File: config.mk
export PLATFORM = asap7
export DESIGN_NAME = dest_fifo_reader_flat
export DESIGN_NICKNAME = d
export VERILOG_FILES = /design/src/rtl/dest_fifo_reader_if.sv /design/src/rtl/dest_fifo_reader.sv /design/src/flat_wrapper.sv
export SDC_FILE = /design/constraint.sdc
export NUM_CORES = 1
export LEC_CHECK = 0
export BUFFER_PORTS_ARGS = -buffer_cell BUFx4_ASAP7_75t_R
export CAP_MARGIN = 25
export CORE_MARGIN = 3
export CORE_UTILIZATION = 57
export CORNER = TC
export DETAILED_ROUTE_END_ITERATION = 8
export PLACE_DENSITY = 0.87
export SYNTH_ARGS = -nofsm -noshare
export SYNTH_HDL_FRONTEND = slang
export SYNTH_SLANG_ARGS = --single-unit
File: constraint.sdc
# times in ps, capacitances in fF
create_clock -name clk -period 573 [get_ports clk]
set_clock_uncertainty 5 [all_clocks]
set_input_delay 85.95 -clock clk [delete_from_list [all_inputs] [get_ports clk]]
set_output_delay 85.95 -clock clk [all_outputs]
set_load 1 [all_outputs]
File: src/rtl/dest_fifo_reader_if.sv
`default_nettype none
// ============================================================================
// Module   : dest_fifo_reader_if
// Brief    : Bundles the two destination-FIFO read ports and the merged
//            output stream of the destination FIFO reader.
// Revision : 1.0 - initial release
// ============================================================================
interface dest_fifo_reader_if #(
    parameter int DATA_WIDTH = 6
);
    // FIFO side
    logic                  empty_fifo_D0;
    logic                  empty_fifo_D1;
    logic [DATA_WIDTH-1:0] data_out_D0;
    logic [DATA_WIDTH-1:0] data_out_D1;
    logic                  D0_pop;
    logic                  D1_pop;
    // Merged output stream
    logic [DATA_WIDTH-1:0] data_out;
    logic                  valid_out;
    logic                  src_out;

    // The reader: consumes FIFO flags/data, issues pops, drives the stream
    modport master (
        input  empty_fifo_D0, empty_fifo_D1, data_out_D0, data_out_D1,
        output D0_pop, D1_pop, data_out, valid_out, src_out
    );

    // The environment: FIFOs plus whoever consumes the merged stream
    modport slave (
        output empty_fifo_D0, empty_fifo_D1, data_out_D0, data_out_D1,
        input  D0_pop, D1_pop, data_out, valid_out, src_out
    );
endinterface
`default_nettype wire

File: src/rtl/dest_fifo_reader.sv
`default_nettype none
// ============================================================================
// Module   : dest_fifo_reader
// Brief    : Drains destination FIFOs D0/D1 with round-robin pops, merges
//            the words into one registered stream tagged with the source,
//            checks each word's destination bit and counts words per source.
// Revision : 1.0 - initial release
// ============================================================================
module dest_fifo_reader #(
    parameter int DATA_WIDTH  = 6,
    parameter int COUNT_WIDTH = 8
) (
    input  logic                   clk,
    input  logic                   reset,      // asynchronous, active low
    input  logic                   enable,
    dest_fifo_reader_if.master     bus,
    output logic                   mismatch,
    output logic [COUNT_WIDTH-1:0] cnt_D0,
    output logic [COUNT_WIDTH-1:0] cnt_D1,
    output logic [1:0]             state_out
);

    typedef enum logic [1:0] {
        ST_IDLE   = 2'b00,
        ST_ACTIVE = 2'b01,
        ST_ERROR  = 2'b10
    } state_t;

    localparam logic [COUNT_WIDTH-1:0] CNT_MAX = '1;
    localparam logic [COUNT_WIDTH-1:0] CNT_ONE = COUNT_WIDTH'(1);

    state_t                state;
    state_t                state_next;
    logic                  ptr_d1;      // 0: D0 has priority next, 1: D1
    logic                  rd_pend;     // a pop was issued last edge
    logic                  rd_src;      // source of that pop
    logic                  pop_allowed;
    logic                  pop_d0;
    logic                  pop_d1;
    logic [DATA_WIDTH-1:0] rd_word;
    logic                  dest_err;
    logic [DATA_WIDTH-1:0] data_reg;
    logic                  valid_reg;
    logic                  src_reg;

    // Pops only while actively enabled; the pointer breaks ties when both
    // FIFOs hold data, otherwise the single non-empty FIFO is taken.
    assign pop_allowed = (state == ST_ACTIVE) && enable;
    assign pop_d0 = pop_allowed && !bus.empty_fifo_D0 && (bus.empty_fifo_D1 || !ptr_d1);
    assign pop_d1 = pop_allowed && !bus.empty_fifo_D1 && (bus.empty_fifo_D0 ||  ptr_d1);

    // The FIFO presents the popped word one cycle after the pop edge
    assign rd_word  = rd_src ? bus.data_out_D1 : bus.data_out_D0;
    assign dest_err = rd_pend && (rd_word[DATA_WIDTH-1] != rd_src);

    assign bus.D0_pop    = pop_d0;
    assign bus.D1_pop    = pop_d1;
    assign bus.data_out  = data_reg;
    assign bus.valid_out = valid_reg;
    assign bus.src_out   = src_reg;
    assign state_out     = state;

    // State register
    always_ff @(posedge clk or negedge reset) begin
        if (!reset) begin
            state <= ST_IDLE;
        end else begin
            state <= state_next;
        end
    end

    // Next-state logic; a destination error wins over any enable change
    always_comb begin
        state_next = state;
        case (state)
            ST_IDLE: begin
                if (dest_err)    state_next = ST_ERROR;
                else if (enable) state_next = ST_ACTIVE;
            end
            ST_ACTIVE: begin
                if (dest_err)     state_next = ST_ERROR;
                else if (!enable) state_next = ST_IDLE;
            end
            ST_ERROR: state_next = ST_ERROR;
            default:  state_next = ST_IDLE;
        endcase
    end

    // Pop bookkeeping: in-flight flag, its source and the round-robin pointer
    always_ff @(posedge clk or negedge reset) begin
        if (!reset) begin
            rd_pend <= 1'b0;
            rd_src  <= 1'b0;
            ptr_d1  <= 1'b0;
        end else begin
            rd_pend <= pop_d0 || pop_d1;
            if (pop_d0 || pop_d1) begin
                rd_src <= pop_d1;
                ptr_d1 <= pop_d0;
            end
        end
    end

    // Capture of the in-flight word, destination check and saturating counts
    always_ff @(posedge clk or negedge reset) begin
        if (!reset) begin
            data_reg  <= '0;
            valid_reg <= 1'b0;
            src_reg   <= 1'b0;
            mismatch  <= 1'b0;
            cnt_D0    <= '0;
            cnt_D1    <= '0;
        end else begin
            valid_reg <= rd_pend;
            if (rd_pend) begin
                data_reg <= rd_word;
                src_reg  <= rd_src;
                if (dest_err) begin
                    mismatch <= 1'b1;
                end
                if (!rd_src) begin
                    if (cnt_D0 != CNT_MAX) cnt_D0 <= cnt_D0 + CNT_ONE;
                end else begin
                    if (cnt_D1 != CNT_MAX) cnt_D1 <= cnt_D1 + CNT_ONE;
                end
            end
        end
    end

endmodule
`default_nettype wire

File: src/flat_wrapper.sv
// flat-port wrapper written by rule: the top's interface ports become plain ports
module dest_fifo_reader_flat 
#(
    parameter int DATA_WIDTH  = 6,
    parameter int COUNT_WIDTH = 8
)
  (clk, reset, enable, mismatch, cnt_D0, cnt_D1, state_out, bus_empty_fifo_D0, bus_empty_fifo_D1, bus_data_out_D0, bus_data_out_D1, bus_D0_pop, bus_D1_pop, bus_data_out, bus_valid_out, bus_src_out);
  dest_fifo_reader_if #(.DATA_WIDTH(DATA_WIDTH)) bus_i ();
  input  logic clk;
  input  logic reset;
  input  logic enable;
  output logic mismatch;
  output logic [COUNT_WIDTH-1:0] cnt_D0;
  output logic [COUNT_WIDTH-1:0] cnt_D1;
  output logic [1:0] state_out;
  input wire logic [$bits(bus_i.empty_fifo_D0)-1:0] bus_empty_fifo_D0;
  input wire logic [$bits(bus_i.empty_fifo_D1)-1:0] bus_empty_fifo_D1;
  input wire logic [$bits(bus_i.data_out_D0)-1:0] bus_data_out_D0;
  input wire logic [$bits(bus_i.data_out_D1)-1:0] bus_data_out_D1;
  output wire logic [$bits(bus_i.D0_pop)-1:0] bus_D0_pop;
  output wire logic [$bits(bus_i.D1_pop)-1:0] bus_D1_pop;
  output wire logic [$bits(bus_i.data_out)-1:0] bus_data_out;
  output wire logic [$bits(bus_i.valid_out)-1:0] bus_valid_out;
  output wire logic [$bits(bus_i.src_out)-1:0] bus_src_out;
  assign bus_i.empty_fifo_D0 = bus_empty_fifo_D0;
  assign bus_i.empty_fifo_D1 = bus_empty_fifo_D1;
  assign bus_i.data_out_D0 = bus_data_out_D0;
  assign bus_i.data_out_D1 = bus_data_out_D1;
  assign bus_D0_pop = bus_i.D0_pop;
  assign bus_D1_pop = bus_i.D1_pop;
  assign bus_data_out = bus_i.data_out;
  assign bus_valid_out = bus_i.valid_out;
  assign bus_src_out = bus_i.src_out;
  dest_fifo_reader #(.DATA_WIDTH(DATA_WIDTH), .COUNT_WIDTH(COUNT_WIDTH)) u_core (.clk(clk), .reset(reset), .enable(enable), .bus(bus_i), .mismatch(mismatch), .cnt_D0(cnt_D0), .cnt_D1(cnt_D1), .state_out(state_out));
endmodule
File: asap7_excerpts/config.mk
# Some lines of asap7/config.mk
# The design's config.mk overrides what is set with ?=.
export DONT_USE_CELLS          = *x1p*_ASAP7* *xp*_ASAP7*
export DONT_USE_CELLS          += SDF* ICG*
export IO_PLACER_H             ?= M4
export IO_PLACER_V             ?= M5
export PLACE_DENSITY ?= 0.60
export MIN_ROUTING_LAYER       ?= M2
export MIN_CLK_ROUTING_LAYER   ?= M4
export MAX_ROUTING_LAYER       ?= M7
File: asap7_excerpts/tech.lef
# Some lines of asap7/lef/asap7_tech_1x_201209.lef
LAYER M1
  TYPE ROUTING ;
  DIRECTION VERTICAL ;
  PITCH 0.036 ;
  WIDTH 0.018 ;
END M1
LAYER M2
  TYPE ROUTING ;
  DIRECTION HORIZONTAL ;
  WIDTH 0.018 ;
  PITCH 0.045 0.036 ;
END M2
LAYER M3
  TYPE ROUTING ;
  DIRECTION VERTICAL ;
  PITCH 0.036 ;
  WIDTH 0.018 ;
END M3
LAYER M4
  TYPE ROUTING ;
  DIRECTION HORIZONTAL ;
  PITCH 0.048 ;
  WIDTH 0.024 ;
END M4
LAYER M5
  TYPE ROUTING ;
  DIRECTION VERTICAL ;
  PITCH 0.048 ;
  WIDTH 0.024 ;
END M5
LAYER M6
  TYPE ROUTING ;
  DIRECTION HORIZONTAL ;
  PITCH 0.064 ;
  WIDTH 0.032 ;
END M6
LAYER M7
  TYPE ROUTING ;
  DIRECTION VERTICAL ;
  PITCH 0.064 ;
  WIDTH 0.032 ;
  TYPE ROUTING ;
  DIRECTION VERTICAL ;
END M7
# Some lines of asap7/lef/asap7sc7p5t_28_R_1x_220121a.lef
SITE asap7sc7p5t
  CLASS CORE ;
  SIZE 0.054 BY 0.270 ;
END asap7sc7p5t
File: asap7_excerpts/setRC.tcl
# Some lines of asap7/setRC.tcl
# Resistance in kohm and capacitance in fF, per um of wire. Final timing uses extracted values instead.
set_layer_rc -layer M2 -resistance 4.62311E-02 -capacitance 1.84542E-01
set_layer_rc -layer M3 -resistance 3.63251E-02 -capacitance 1.53955E-01
set_layer_rc -layer M4 -resistance 2.03083E-02 -capacitance 1.89434E-01
set_layer_rc -layer M5 -resistance 1.93005E-02 -capacitance 1.71593E-01
set_layer_rc -layer M6 -resistance 1.18619E-02 -capacitance 1.76146E-01
set_layer_rc -layer M7 -resistance 1.25311E-02 -capacitance 1.47030E-01
set_wire_rc -signal -resistance 3.23151E-02 -capacitance 1.73323E-01
set_wire_rc -clock -resistance 5.13971E-02 -capacitance 1.44549E-01
File: asap7_excerpts/cells.lib
/* Excerpt of the cell library that the flow read, with its values unchanged. It holds, for a
   selection of cell families, the type with the most total area after synthesis of the first run.
   It also covers part of the worst setup path after layout of the first run. Some of that path's
   arcs have their delay table, in full. Further tables are examples, with their first few index
   points only. All files have the units and conditions of the first. Other cells, attributes and
   tables are omitted. */
/* asap7/lib/NLDM/asap7sc7p5t_AO_RVT_TT_nldm_211120.lib.gz */
library (asap7sc7p5t_AO_RVT_TT_nldm_211120) {
  delay_model : table_lookup;
  capacitive_load_unit (1,ff);
  leakage_power_unit : "1pW";
  time_unit : "1ps";
  voltage_unit : "1V";
  input_threshold_pct_fall : 50;
  input_threshold_pct_rise : 50;
  nom_temperature : 25;
  nom_voltage : 0.7;
  output_threshold_pct_fall : 50;
  output_threshold_pct_rise : 50;
  slew_lower_threshold_pct_fall : 10;
  slew_lower_threshold_pct_rise : 10;
  slew_upper_threshold_pct_fall : 90;
  slew_upper_threshold_pct_rise : 90;
  operating_conditions (PVT_0P7V_25C) {
    process : 1;
    temperature : 25;
    voltage : 0.7;
  }
  cell (AO21x1_ASAP7_75t_R) {
    area : 0.08748;
    leakage_power () {
      value : 121.333;
    }
    pin (Y) {
      direction : output;
      function : "(A1 * A2) + (B)";
    }
    pin (A1) {
      direction : input;
      capacitance : 0.556025;
    }
    pin (A2) {
      direction : input;
      capacitance : 0.57002;
    }
    pin (B) {
      direction : input;
      capacitance : 0.570737;
    }
  }
}
/* asap7/lib/NLDM/asap7sc7p5t_INVBUF_RVT_TT_nldm_220122.lib.gz */
library (asap7sc7p5t_INVBUF_RVT_TT_nldm_211120) {
  cell (INVx1_ASAP7_75t_R) {
    area : 0.04374;
    leakage_power () {
      value : 51.1588;
    }
    pin (Y) {
      direction : output;
      function : "!A";
    }
    pin (A) {
      direction : input;
      capacitance : 0.619928;
    }
  }
}
/* asap7/lib/NLDM/asap7sc7p5t_SEQ_RVT_TT_nldm_220123.lib */
library (asap7sc7p5t_SEQ_RVT_TT_nldm_220123) {
  lu_table_template (delay_template_7x7) {
    variable_1 : input_net_transition;
    variable_2 : total_output_net_capacitance;
  }
  power_lut_template (passive_power_template_7x1) {
    variable_1 : input_transition_time;
  }
  cell (DFFASRHQNx1_ASAP7_75t_R) {
    area : 0.37908;
    leakage_power () {
      value : 288.555;
    }
    pin (QN) {
      direction : output;
      function : "IQN";
      timing () {
        related_pin : "CLK";
        timing_sense : non_unate;
        timing_type : rising_edge;
        cell_fall (delay_template_7x7) {
          index_1 ("5, 10, 20, 40, 80, 160, 320");
          index_2 ("0.72, 1.44, 2.88, 5.76, 11.52, 23.04, 46.08");
          values ( \
            "52.3163, 58.133, 67.2161, 80.6453, 102.26, 141.037, 216.121", \
            "54.0278, 59.8579, 68.9454, 82.3745, 103.994, 142.767, 217.848", \
            "57.3852, 63.2169, 72.3062, 85.7377, 107.359, 146.133, 221.215", \
            "63.0432, 68.8819, 77.9739, 91.4094, 113.046, 151.79, 226.828", \
            "71.2421, 77.1001, 86.1947, 99.6339, 121.274, 160.028, 235.072", \
            "82.509, 88.3227, 97.4044, 110.844, 132.466, 171.227, 246.26", \
            "97.6352, 103.419, 112.47, 125.896, 147.549, 186.348, 261.403" \
          );
        }
      }
    }
    pin (CLK) {
      direction : input;
      capacitance : 0.462899;
      internal_power () {
        when : "(!D * !RESETN * !SETN * !QN)";
        rise_power (passive_power_template_7x1) {
          index_1 ("5, 10, 20");
          values ( \
            "0.267014, 0.264108, 0.259228" \
          );
        }
      }
    }
    pin (D) {
      direction : input;
      capacitance : 0.561679;
    }
    pin (RESETN) {
      direction : input;
      capacitance : 0.73979;
    }
    pin (SETN) {
      direction : input;
      capacitance : 1.07945;
    }
    ff (IQN,IQNN) {
      clear : "!SETN";
      clocked_on : "CLK";
      next_state : "!D";
      preset : "!RESETN";
    }
  }
}
/* asap7/lib/NLDM/asap7sc7p5t_SIMPLE_RVT_TT_nldm_211120.lib.gz */
library (asap7sc7p5t_SIMPLE_RVT_TT_nldm_211120) {
  lu_table_template (delay_template_7x7_x1) {
    variable_1 : input_net_transition;
    variable_2 : total_output_net_capacitance;
  }
  cell (AND2x2_ASAP7_75t_R) {
    area : 0.08748;
    leakage_power () {
      value : 149.786;
    }
    pin (Y) {
      direction : output;
      function : "(A * B)";
    }
    pin (A) {
      direction : input;
      capacitance : 0.483326;
    }
    pin (B) {
      direction : input;
      capacitance : 0.526322;
    }
  }
  cell (NAND2x1_ASAP7_75t_R) {
    area : 0.08748;
    pin (Y) {
      direction : output;
      function : "(!A) + (!B)";
      timing () {
        related_pin : "A";
        timing_sense : negative_unate;
        timing_type : combinational;
        cell_rise (delay_template_7x7_x1) {
          index_1 ("5, 10, 20, 40, 80, 160, 320");
          index_2 ("0.72, 1.44, 2.88, 5.76, 11.52, 23.04, 46.08");
          values ( \
            "10.3771, 13.3413, 19.1228, 30.5845, 53.379, 98.8811, 189.833", \
            "12.0925, 15.154, 20.9162, 32.3863, 55.2153, 100.62, 191.583", \
            "15.7507, 18.7545, 24.5881, 36.0576, 58.8838, 104.254, 195.214", \
            "21.3315, 25.3203, 32.1452, 43.7216, 66.2966, 111.945, 202.613", \
            "29.1912, 34.8475, 43.9521, 58.3469, 81.6269, 126.7, 217.199", \
            "40.4332, 48.1528, 60.5689, 80.4883, 110.823, 157.212, 247.532", \
            "57.4361, 67.6185, 84.5849, 111.54, 153.242, 214.379, 309.309" \
          );
        }
      }
    }
    pin (A) {
      direction : input;
      capacitance : 0.990183;
    }
    pin (B) {
      direction : input;
      capacitance : 0.990331;
    }
  }
  cell (NOR2x1_ASAP7_75t_R) {
    area : 0.08748;
    pin (Y) {
      direction : output;
      function : "(!A * !B)";
      timing () {
        related_pin : "B";
        timing_sense : negative_unate;
        timing_type : combinational;
        cell_fall (delay_template_7x7_x1) {
          index_1 ("5, 10, 20, 40, 80, 160, 320");
          index_2 ("0.72, 1.44, 2.88, 5.76, 11.52, 23.04, 46.08");
          values ( \
            "7.43746, 9.9339, 14.7059, 24.0768, 42.7838, 80.1094, 154.764", \
            "9.06089, 11.5417, 16.4448, 25.7787, 44.5342, 81.8424, 156.466", \
            "11.6821, 14.8341, 19.867, 29.299, 48.0189, 85.2409, 159.968", \
            "15.2783, 19.5744, 26.2043, 36.3938, 55.0684, 92.5107, 166.811", \
            "20.1884, 25.9605, 35.1044, 48.7026, 69.7167, 107.044, 181.205", \
            "26.9752, 34.8514, 47.2917, 66.0905, 94.0984, 135.964, 210.14", \
            "36.3657, 47.0843, 63.6853, 89.4632, 127.108, 184.665, 268.804" \
          );
        }
      }
    }
    pin (A) {
      direction : input;
      capacitance : 1.00136;
    }
    pin (B) {
      direction : input;
      capacitance : 1.01718;
    }
  }
  cell (XNOR2x2_ASAP7_75t_R) {
    area : 0.16038;
    leakage_power () {
      value : 236.537;
    }
    pin (Y) {
      direction : output;
      function : "(A * B) + (!A * !B)";
    }
    pin (A) {
      direction : input;
      capacitance : 0.972655;
    }
    pin (B) {
      direction : input;
      capacitance : 0.940348;
    }
  }
}
The excerpt's cells in the synthesized netlist of the first run
{ "synth_cells_by_type": {"columns": ["lib_cell", "n", "area_um2"], "rows": [
  ["DFFASRHQNx1", 30, 11.372],
  ["INVx1", 31, 1.356],
  ["AO21x1", 14, 1.225],
  ["AND2x2", 13, 1.137],
  ["XNOR2x2", 6, 0.962],
  ["NOR2x1", 8, 0.700],
  ["NAND2x1", 6, 0.525],
  ["types not in the excerpt (14)", 42, 4.287],
  ["all cells", 150, 21.564]
]} }

Cell delays on the worst setup path of the routed design of the first run
With extracted wires. A load is pins plus wire; the timer also models wire resistance, so a delay can differ from the table's value at that load.
{ "layout_path_start": {"kind": "register -> output", "launch_clock_arrival_ps": 50.2} }
{ "layout_arcs": {"columns": ["lib_cell", "arc", "edges", "wire_delay_in_ps", "input_slew_ps", "load_fF", "arc_delay_ps", "out_arrival_ps"], "rows": [
  ["DFFASRHQNx1", "CLK to QN", "rise to fall", 0.0, 27.8, 2.40, 71.4, 121.6],
  ["NAND2x1", "A to Y", "fall to rise", 0.2, 35.3, 1.28, 22.9, 144.7],
  ["OR2x2", "B to Y", "rise to rise", 0.1, 23.5, 4.24, 29.9, 174.7],
  ["NOR2x1", "B to Y", "rise to fall", 0.5, 24.0, 1.45, 15.8, 190.9],
  ["OA21x2", "B to Y", "fall to fall", 0.2, 16.3, 0.72, 19.4, 210.5],
  ["BUFx4", "A to Y", "fall to fall", 0.1, 9.4, 1.46, 25.9, 236.5]
]} }
{ "layout_path_end": {"arrival_time_ps": 236.7, "required_time_ps": 482.0, "setup_slack_ps": 245.4} }

==> results of run 1 <==
worst max-delay path, stage by stage, from the launching register on:
cell and delay (ps):
DFFASRHQNx1 71, NAND2x1 23, OR2x2 30, NOR2x1 16, OA21x2 19, BUFx4 26
power by group through the flow:
| stage | sequential [uW] | combinational, uW | clock (uW) |
|---|---|---|---|
| 2_1_floorplan | 95.0 | 64.1 | 0 |
| 3_3_place_gp | 100 | 99.1 | 0 |
| 3_5_place_dp | 101 | 101 | 0 |
| 4_1_cts | 99.1 | 101 | 44.6 |
| 5_1_grt | 101 | 106 | 46.8 |
| 6_report | 99.4 | 99.3 | 44.4 |
worst min-delay path by stage:
stage,start,to,slack [ps],cells after the start
final,reset,u_core.cnt_D1[7],37,1
after CTS,reset,u_core.cnt_D1[2],37,1
after global placement,u_core.mismatch,u_core.mismatch,51,1
after global routing,reset,u_core.cnt_D1[3],35,1
after floorplan,u_core.mismatch,u_core.mismatch,49,1
after detailed placement,u_core.mismatch,u_core.mismatch,52,1
state kept, by name (all words and copies together), names as in the netlist:
signal	count
u_core.rd_src	1
u_core.bus.src_out	1
u_core.ptr_d1	1
u_core.cnt_D0	8
u_core.bus.valid_out	1
u_core.state_out	2
u_core.mismatch	1
u_core.bus.data_out	6
u_core.cnt_D1	8
u_core.rd_pend	1
logic make-up after synthesis:
kind of cell              Yosys count  share of synthesized area (%)
buffers and inverters              34                           7.23
and+or+nand+nor                    50                           21.1
other                               1                          0.203
DFF                                30                           52.7
xor gates and xnor gates            8                           6.09
AOI/OAI and AO/OA                  27                           12.6
final cells by class:
type,count,area [sq um],area share [%]
timing repair buffer,45,4.59,15.7
clock buffer,8,0.816,2.78
multi-input combinational,85,8.59,29.3
tap,42,1.22,4.18
tie,30,1.31,4.48
inverter,32,1.41,4.82
sequential,30,11.4,38.8
layout by cell type (no fill, tap or decap):
| master | netlist | routed |
|---|---|---|
| XNOR2x2 | 6 | 6 |
| BUFx10 | 0 | 1 |
| OA21x2 | 5 | 5 |
| OR5x1 | 2 | 2 |
| INVx2 | 1 | 1 |
| INVx1 | 31 | 31 |
| AOI211x1 | 1 | 1 |
| BUFx8 | 0 | 1 |
| BUFx4 | 0 | 45 |
| OAI21x1 | 3 | 3 |
| XNOR2x1 | 2 | 2 |
| BUFx2 | 2 | 6 |
| TIEHIx1 | 1 | 30 |
| AO21x1 | 14 | 14 |
| OR4x1 | 8 | 8 |
| OA211x2 | 1 | 1 |
| NOR2x1 | 8 | 8 |
| AND2x2 | 13 | 13 |
| OR3x1 | 9 | 9 |
| OR2x2 | 3 | 3 |
| NAND2x1 | 6 | 6 |
| DFFASRHQNx1 | 30 | 30 |
| AND3x1 | 1 | 1 |
| AOI21x1 | 3 | 3 |
stage by stage:
| stage | cell area [sq um] | std cells | worst slack, ps | hold slack, ps | util, % |
|---|---|---|---|---|---|
| 2_1_floorplan | 22.8 | 179 | 319 | 48.9 | - |
| 3_3_place_gp | 28.5 | 264 | 272 | 50.7 | 82.4 |
| 3_5_place_dp | 28.5 | 264 | 269 | 51.8 | 82.4 |
| 4_1_cts | 29.3 | 272 | 246 | 37.4 | 84.7 |
| 5_1_grt | 29.3 | 272 | 240 | 35.1 | 84.7 |
| 6_report | 29.3 | 272 | 245 | 37.1 | 84.7 |
routing by layer:
metal  GRT usage (%)  vias to the layer above  share of wire, %
M7                 0                        -                 0
M6                 0                        0                 0
M5              1.90                        0               6.7
M4              3.12                       30                14
M3              8.19                      101                47
M2              7.62                      828                32
M1                 -                      601                 -
==> metrics, run 1 <==
largest net degree at the start of global routing 31; global-route wire length before repair 782 microns; reg2reg end u_core.cnt_D0[5]; Synth top area share 52.7%; RSZ-0062 raised after global routing false; Tmin final 328 ps; Max-cap violations 0; internal power 163 uW; total negative slack 0 ps; row count 21; switch share 33.0%; IO Count 46; fin. max-slew vios 0; post-synthesis instance total 150; grt ovf 0; M4 wire len 74 microns; CTS root buf BUFx2; Iteration-0 DRC Markers 59; LEAKAGE 0.0219 uW; worst-margin pin slew 108 ps; GRT Total Usage 4.22%; P per Cell Area 8290 nW/um^2; area grow syn2layout 36.0%; clk slew on worst S/H paths 29 ps; Reg2Reg Setup Slack 284 ps; final setup fails 0; final period utilization 57.2%; CP Capture Type primary output; Peak VDD IR 2.88 mV; register share of total power 40.9%; total number of vias 1560; maximum buffer depth of the clock tree 2; crit start category register; Synth Flop Type DFFASRHQNx1; final hold vios 0; end point of the critical path bus_D0_pop; Detail Route M3 WL 239 microns; Slew headroom 66.2%; cell with the most instances after synthesis INVx1; WP data arrival 237 ps; Avg Cell Area, Syn 0.144 sq um; DP HPWL 416 microns; Tot Pwr 243 uW; layout net count 246; # resized after CTS 0; total die area 148 sq um; Post-CTS Hold Buffers 0; die height 12.2 microns; RR Startpoint u_core.rd_src; Remaining DRCs 0; Max Fclk 3050 MHz; crit path from u_core.state_out[1]; status finished clean; Initial Util 62.3%; Switch Pwr 80.3 uW; layout cell share with drive strength beyond 1 35.7%; postcts setup bufs 0; filler instances 156; n_diodes 0; via density per instance 5.74; DRT Pass-1 Iters 2; DRT M2 WL 163 microns; CTS buffer count 5; post-synth top area cell DFFASRHQNx1; Core ar. 34.6 sq um; clk sinks 30; antenna-violating nets left 0; Yosys reg bits 30; Synth async-reset ratio 100%; top cells by area, synth DFFASRHQNx1 (53%), INVx1 (6.3%), AO21x1 (5.7%), AND2x2 (5.3%), XNOR2x2 (4.5%); drt wl/cell 1.88 microns; top cells by count, synth INVx1 (31), DFFASRHQNx1 (30), AO21x1 (14); Yosys warnings 1; H-tree depth 2; IO buf count 45; sequential-to-total area share from yosys stat 52.7%; Die W 12.2 microns; Clock power frac 18.3%; Tightest Hold Check Type primary input to async pin; RePlAce Congestion 0.527; combinational power share 40.8%; Clk Latency, worst-skew pair 51 ps; CTS tree done; Total Wirelength 511 microns; Critical Path RT 482 ps; CP max FO 4; vias in the first global route 1530; Synth cell types 21; critical path class register to primary output; Worst Reg2Reg Path Length in Cells 4; mapped cell area 21.6 sq um
(Power assumes the default switching activity.)
==> run 2, diff against run 1 <==
- CORE_UTILIZATION: 57 -> 53
- PLACE_DENSITY: 0.87 -> 0.82
- clock period: 573 -> 340 ps (I/O delays scaled with it)
==> run 2 against run 1 <==
  * First-iteration DRC count down 14%
  * Sequential share of layout area down 0.40 points
  * Non-clock buffer count up 3
  * Clock-buffer cell count unchanged
  * Via count up 2.9%
  * Global-route usage down 0.23 points
  * Sequential power up 61%
  * Total power up 70%
  * Worst setup slack worse by 200 ps
  * Final cell count up 1.8%
  * Design area up 1.0%
  * Worst hold slack worse by 28 ps
  * Critical path type unchanged
  * Largest cell class unchanged
==> metrics, run 2 (synthesis gave the netlist of run 1 again) <==
vias in the first global route 1557 (+1.8%); WP data arrival 236 ps (about the same); via density per instance 5.79 (+1.0%); RePlAce Congestion 0.527 (about the same); Tightest Hold Check Type primary input to register; DRT Pass-1 Iters 2 (unchanged); filler instances 177 (+13%); antenna-violating nets left 0 (unchanged); total negative slack 0 ps (unchanged); HP Start bus_empty_fifo_D1; Iteration-0 DRC Markers 51 (-14%); global-route layer with the greatest usage M3; drt wl/cell 1.81 microns (-3.5%); layout cell share with drive strength beyond 1 36.5% (+0.83 points); slowest CP cell DFFASRHQNx1; Critical Path RT 284 ps (-198 ps); total number of vias 1605 (+2.9%); maximum buffer depth of the clock tree 2 (unchanged); slowest cell delay on critical path 71 ps (about the same); Clk Latency, worst-skew pair 51 ps (about the same); LEAKAGE 0.0223 uW (+1.5%); worst-margin pin slew 79.5 ps (-28.6 ps); n_diodes 0 (unchanged); IO Count 46 (unchanged); IO buf count 45 (unchanged); Slew headroom 75.2% (+8.9 points); crit start category register; M3 capacity usage during global routing 7.76% (-0.43 points); Final Non-Filler Cells 277 (+1.8%); most common cell after layout, fill and taps aside BUFx4; M2 Track Usage GR 6.48% (-1.1 points); Remaining DRCs 0 (unchanged); clk sinks 30 (unchanged); grt ovf 0 (unchanged); Max Fclk 3430 MHz; Total Wirelength 502 microns (-1.8%); largest net degree at the start of global routing 31 (unchanged); M4 usage 2.62% (-0.51 points); final period utilization 85.8%; CTS tree done; Die W 12.4 microns (+1.9%); CTS root buf BUFx2; total die area 153 sq um (+3.8%); Tmin final 292 ps; RR Startpoint u_core.cnt_D0[0]; final setup fails 0 (unchanged); fin. max-slew vios 0 (unchanged); Peak VDD IR 4.69 mV (+63%); GRT Total Usage 3.99% (-0.23 points); commonest non-fill, non-tap cells in the layout BUFx4 (45), INVx1 (31), DFFASRHQNx1 (30), TIEHIx1 (30), AO21x1 (14); layout net count 249 (+1.2%); status finished clean; worst hold margin 9.25 ps (-27.9 ps); CTS buffer count 5 (unchanged); Max-cap violations 0 (unchanged); Initial Util 57.5% (-4.9 points); die height 12.4 microns (+1.9%); DP HPWL 419 microns (+0.53%); global-route wire length before repair 754 microns (-3.6%); CP max FO 4 (unchanged); # resized after CTS 0 (unchanged); placed insts 268 (+1.5%); row count 22 (+4.8%); RSZ-0062 raised after global routing false; area grow syn2layout 37.4%; H-tree depth 2 (unchanged); crit path cell chain NAND2x1 > OR2x2 > NOR2x1 > OA21x2 > BUFx4; P per Cell Area 13900 nW/um^2 (+68%); clk slew on worst S/H paths 28 ps (about the same); final hold vios 0 (unchanged); crit path from u_core.state_out[1]; Core ar. 37.5 sq um (+8.5%); critical path class register to primary output; CP Capture Type primary output
[run 2: final cells by class]
cell class | instances | area (sq um) | area share, %
tap | 44 | 1.28 | 4.33
clock buffer | 8 | 0.816 | 2.76
timing repair buffer | 48 | 4.84 | 16.3
tie | 30 | 1.31 | 4.43
sequential | 30 | 11.4 | 38.4
inverter | 32 | 1.41 | 4.77
multi-input combinational | 85 | 8.59 | 29.0
[run 2: critical path: cells and delay by family (launching register included)]
| kind | cells | cell delay [ps] |
|---|---|---|
| compound gates | 1 | 19 |
| flops | 1 | 71 |
| simple gates | 3 | 68 |
| buf+inv | 1 | 26 |
[run 2: per-stage QoR]
stage / power, uW / setup WS, ps / instance area, sq um / util [%]
2_1_floorplan: 268 / 86.3 / 22.8 / -
3_3_place_gp: 340 / 82.7 / 28.7 / 76.6
3_5_place_dp: 344 / 79.2 / 28.7 / 76.6
4_1_cts: 418 / 46.9 / 29.6 / 78.7
5_1_grt: 431 / 35.4 / 29.6 / 78.9
6_report: 413 / 48.4 / 29.6 / 78.9
[run 2: where the power goes]
| group | total [uW] | internal [uW] | switching (uW) |
|---|---|---|---|
| Clock | 74.6 | 39.8 | 34.8 |
| Combinational | 178 | 105 | 72.9 |
| Sequential | 160 | 132 | 27.9 |
| Total | 413 | 277 | 136 |
[run 2: what timing repair did]
item | 4_1_cts | 5_1_grt
setup buffers | 0 | 0
hold buffers | 0 | 1
hold endpoints to repair | 0 | 1
[run 2: final timing paths]
check,cells past startpoint,endpoint,slack [ps]
min in group asynchronous,2,u_core.bus.data_out[0],16
setup / recovery,5,bus_D0_pop,48
setup reg to reg,4,u_core.cnt_D0[5],80
max in group asynchronous,2,u_core.cnt_D0[0],283
hold / removal,2,u_core.rd_pend,9
hold reg to reg,1,u_core.mismatch,51
[run 2: layer usage]
layer | up-vias | wire (microns)
M1 | 606 | -
M2 | 853 | 143
M3 | 110 | 237
M4 | 36 | 65
M5 | 0 | 56
M6 | 0 | 0
M7 | - | 0
==> run 3, diff against run 2 <==
- CORE_UTILIZATION: 53 -> 45
- PLACE_DENSITY: 0.82 -> 0.72
==> run 3 against run 2 <==
  * Die area rose by 9.0%
  * Worst hold slack improved by 0.29 ps
  * Flip-flop and latch count did not move
  * Sequential power barely moved
  * Clock-buffer cell count did not move
  * Register-to-register slack got worse by 8 ps
  * Global-route usage fell by 0.22 points
  * Utilization fell by 12 points
  * First-iteration DRC count rose by 39%
  * Via count fell by 1.6%
  * Design area rose by 0.39%
  * Largest power group unchanged
  * Highest routed layer unchanged
==> metrics, run 3 (synthesis gave the netlist of run 1 again) <==
internal power 277 uW (about the same); Switch Pwr 136 uW (about the same); status finished clean; area grow syn2layout 37.9%; Final Non-Filler Cells 281 (+1.4%); # resized after CTS 0 (unchanged); antenna-violating nets left 0 (unchanged); DRT M2 WL 167 microns (+17%); slowest cell delay on critical path 71 ps (about the same); row count 24 (+9.1%); drt wl/cell 1.80 microns (-0.44%); crit start category register; register share of total power 39.5% (+0.7 points); LEAKAGE 0.0223 uW (unchanged); clk slew on worst S/H paths 28 ps (about the same); final setup fails 0 (unchanged); Clk Latency, worst-skew pair 50 ps (about the same); M4 wire len 74 microns (+14%); die height 12.9 microns (+4.4%); most common cell after layout, fill and taps aside BUFx4; IO Count 46 (unchanged); WP data arrival 236 ps (about the same); via density per instance 5.62 (-3.0%); crit path cell chain NAND2x1 > OR2x2 > NOR2x1 > OA21x2 > BUFx4; DP HPWL 422 microns (+0.79%); Die W 12.9 microns (+4.4%); DRT Pass-1 Iters 3 (+1); RePlAce Congestion 0.551 (+4.5%); CTS tree done; RSZ-0062 raised after global routing false; CP Capture Type primary output; Total Wirelength 507 microns (+1.0%); worst-margin pin slew 76.3 ps (-3.12 ps); P per Cell Area 13900 nW/um^2 (-0.35%); critical path class register to primary output; Core ar. 44.4 sq um (+18%); vias in the first global route 1484 (-4.7%); H-tree depth 2 (unchanged); switch share 32.9% (about the same); CTS root buf BUFx2; Max Fclk 3420 MHz (-0.21%); n_diodes 0 (unchanged); CP max FO 4 (unchanged); Initial Util 48.5% (-8.9 points); total die area 167 sq um (+9.0%); grt ovf 0 (unchanged); combinational power share 42.5% (-0.6 points); Slew headroom 76.1% (+0.98 points); placed insts 272 (+1.5%); Max-cap violations 0 (unchanged); slowest CP cell DFFASRHQNx1; clk sinks 30 (unchanged); largest net degree at the start of global routing 31 (unchanged); layout net count 249 (unchanged); IO buf count 45 (unchanged); Peak VDD IR 2.88 mV (-39%); Clock power frac 18.0% (about the same); total number of vias 1579 (-1.6%); maximum buffer depth of the clock tree 2 (unchanged); final period utilization 85.9% (+0.18 points); total negative slack 0 ps (unchanged); layout cell share with drive strength beyond 1 36.5% (unchanged); Critical Path RT 284 ps (about the same); Tightest Hold Check Type primary input to register; Detail Route M3 WL 227 microns (-4.2%); Remaining DRCs 0 (unchanged); fin. max-slew vios 0 (unchanged); Tmin final 292 ps (+0.614 ps); CTS buffer count 5 (unchanged); final hold vios 0 (unchanged); commonest non-fill, non-tap cells in the layout BUFx4 (45), INVx1 (31), DFFASRHQNx1 (30), TIEHIx1 (30), AO21x1 (14); global-route wire length before repair 775 microns (+2.8%); GRT Total Usage 3.77% (-0.22 points); Iteration-0 DRC Markers 71 (+39%)
## run 3: cell counts in the layout (fill, tap and decap cells not counted)
Identical to the previous run, type by type.
## run 3: timing repair
item,4_1_cts,5_1_grt
hold endpoints to repair,0,4
hold buffers,0,1
setup buffers,0,0
## run 3: final cells by class
type	instances	area (sq um)
fillers	259	14.7
repair buffers	48	4.84
clock buffers	8	0.816
multi-input cells	85	8.59
inverters	32	1.41
flip-flops and latches	30	11.4
tie cells	30	1.31
well taps	48	1.40
## run 3: stage by stage
step | util (%) | area, sq um | worst slack [ps] | total power [uW] | hold WS (ps)
2_1_floorplan | - | 22.8 | 86.3 | 268 | 24.8
3_3_place_gp | 64.9 | 28.9 | 81.9 | 341 | 50.8
3_5_place_dp | 64.9 | 28.9 | 75.7 | 344 | 51.1
4_1_cts | 66.8 | 29.7 | 45.3 | 418 | 1.44
5_1_grt | 66.9 | 29.7 | 35.4 | 432 | 5.87
6_report | 66.9 | 29.7 | 47.8 | 413 | 9.53
## run 3: worst max-delay path, delay by kind of cell, from the launching register on
family	cells	cell delay (ps)
flip-flops	1	71
AO/OA/AOI/OAI	1	20
buffers and inverters	1	26
AND/OR/NAND/NOR	3	69
## run 3: power by group through the flow
stage	logic [uW]	registers [uW]	clock network [uW]
CTS	179	163	75.7
global placement	176	164	0
detailed placement	178	166	0
global route	187	166	79.4
floorplan	108	160	0
finish	176	163	74.4
## run 3: path summary, 6_finish.rpt
check | startpoint | end | slack (ps) | depth (start not counted)
hold / removal | bus_empty_fifo_D1 | u_core.rd_pend | 10 | 2
setup / recovery | u_core.state_out[1] | bus_D0_pop | 48 | 5
setup reg to reg | u_core.cnt_D0[0] | u_core.cnt_D0[5] | 72 | 4
min in group asynchronous | reset | u_core.cnt_D1[1] | 16 | 2
hold reg to reg | u_core.mismatch | u_core.mismatch | 50 | 1
max in group asynchronous | reset | u_core.bus.src_out | 285 | 2
## run 3: metal layers
layer	vias to the layer above	GRT usage, %	share of wire, %
M7	-	0	0
M1	606	-	-
M4	32	2.87	15
M2	835	6.82	33
M5	0	1.87	7.3
M6	0	0	0
M3	106	7.07	45
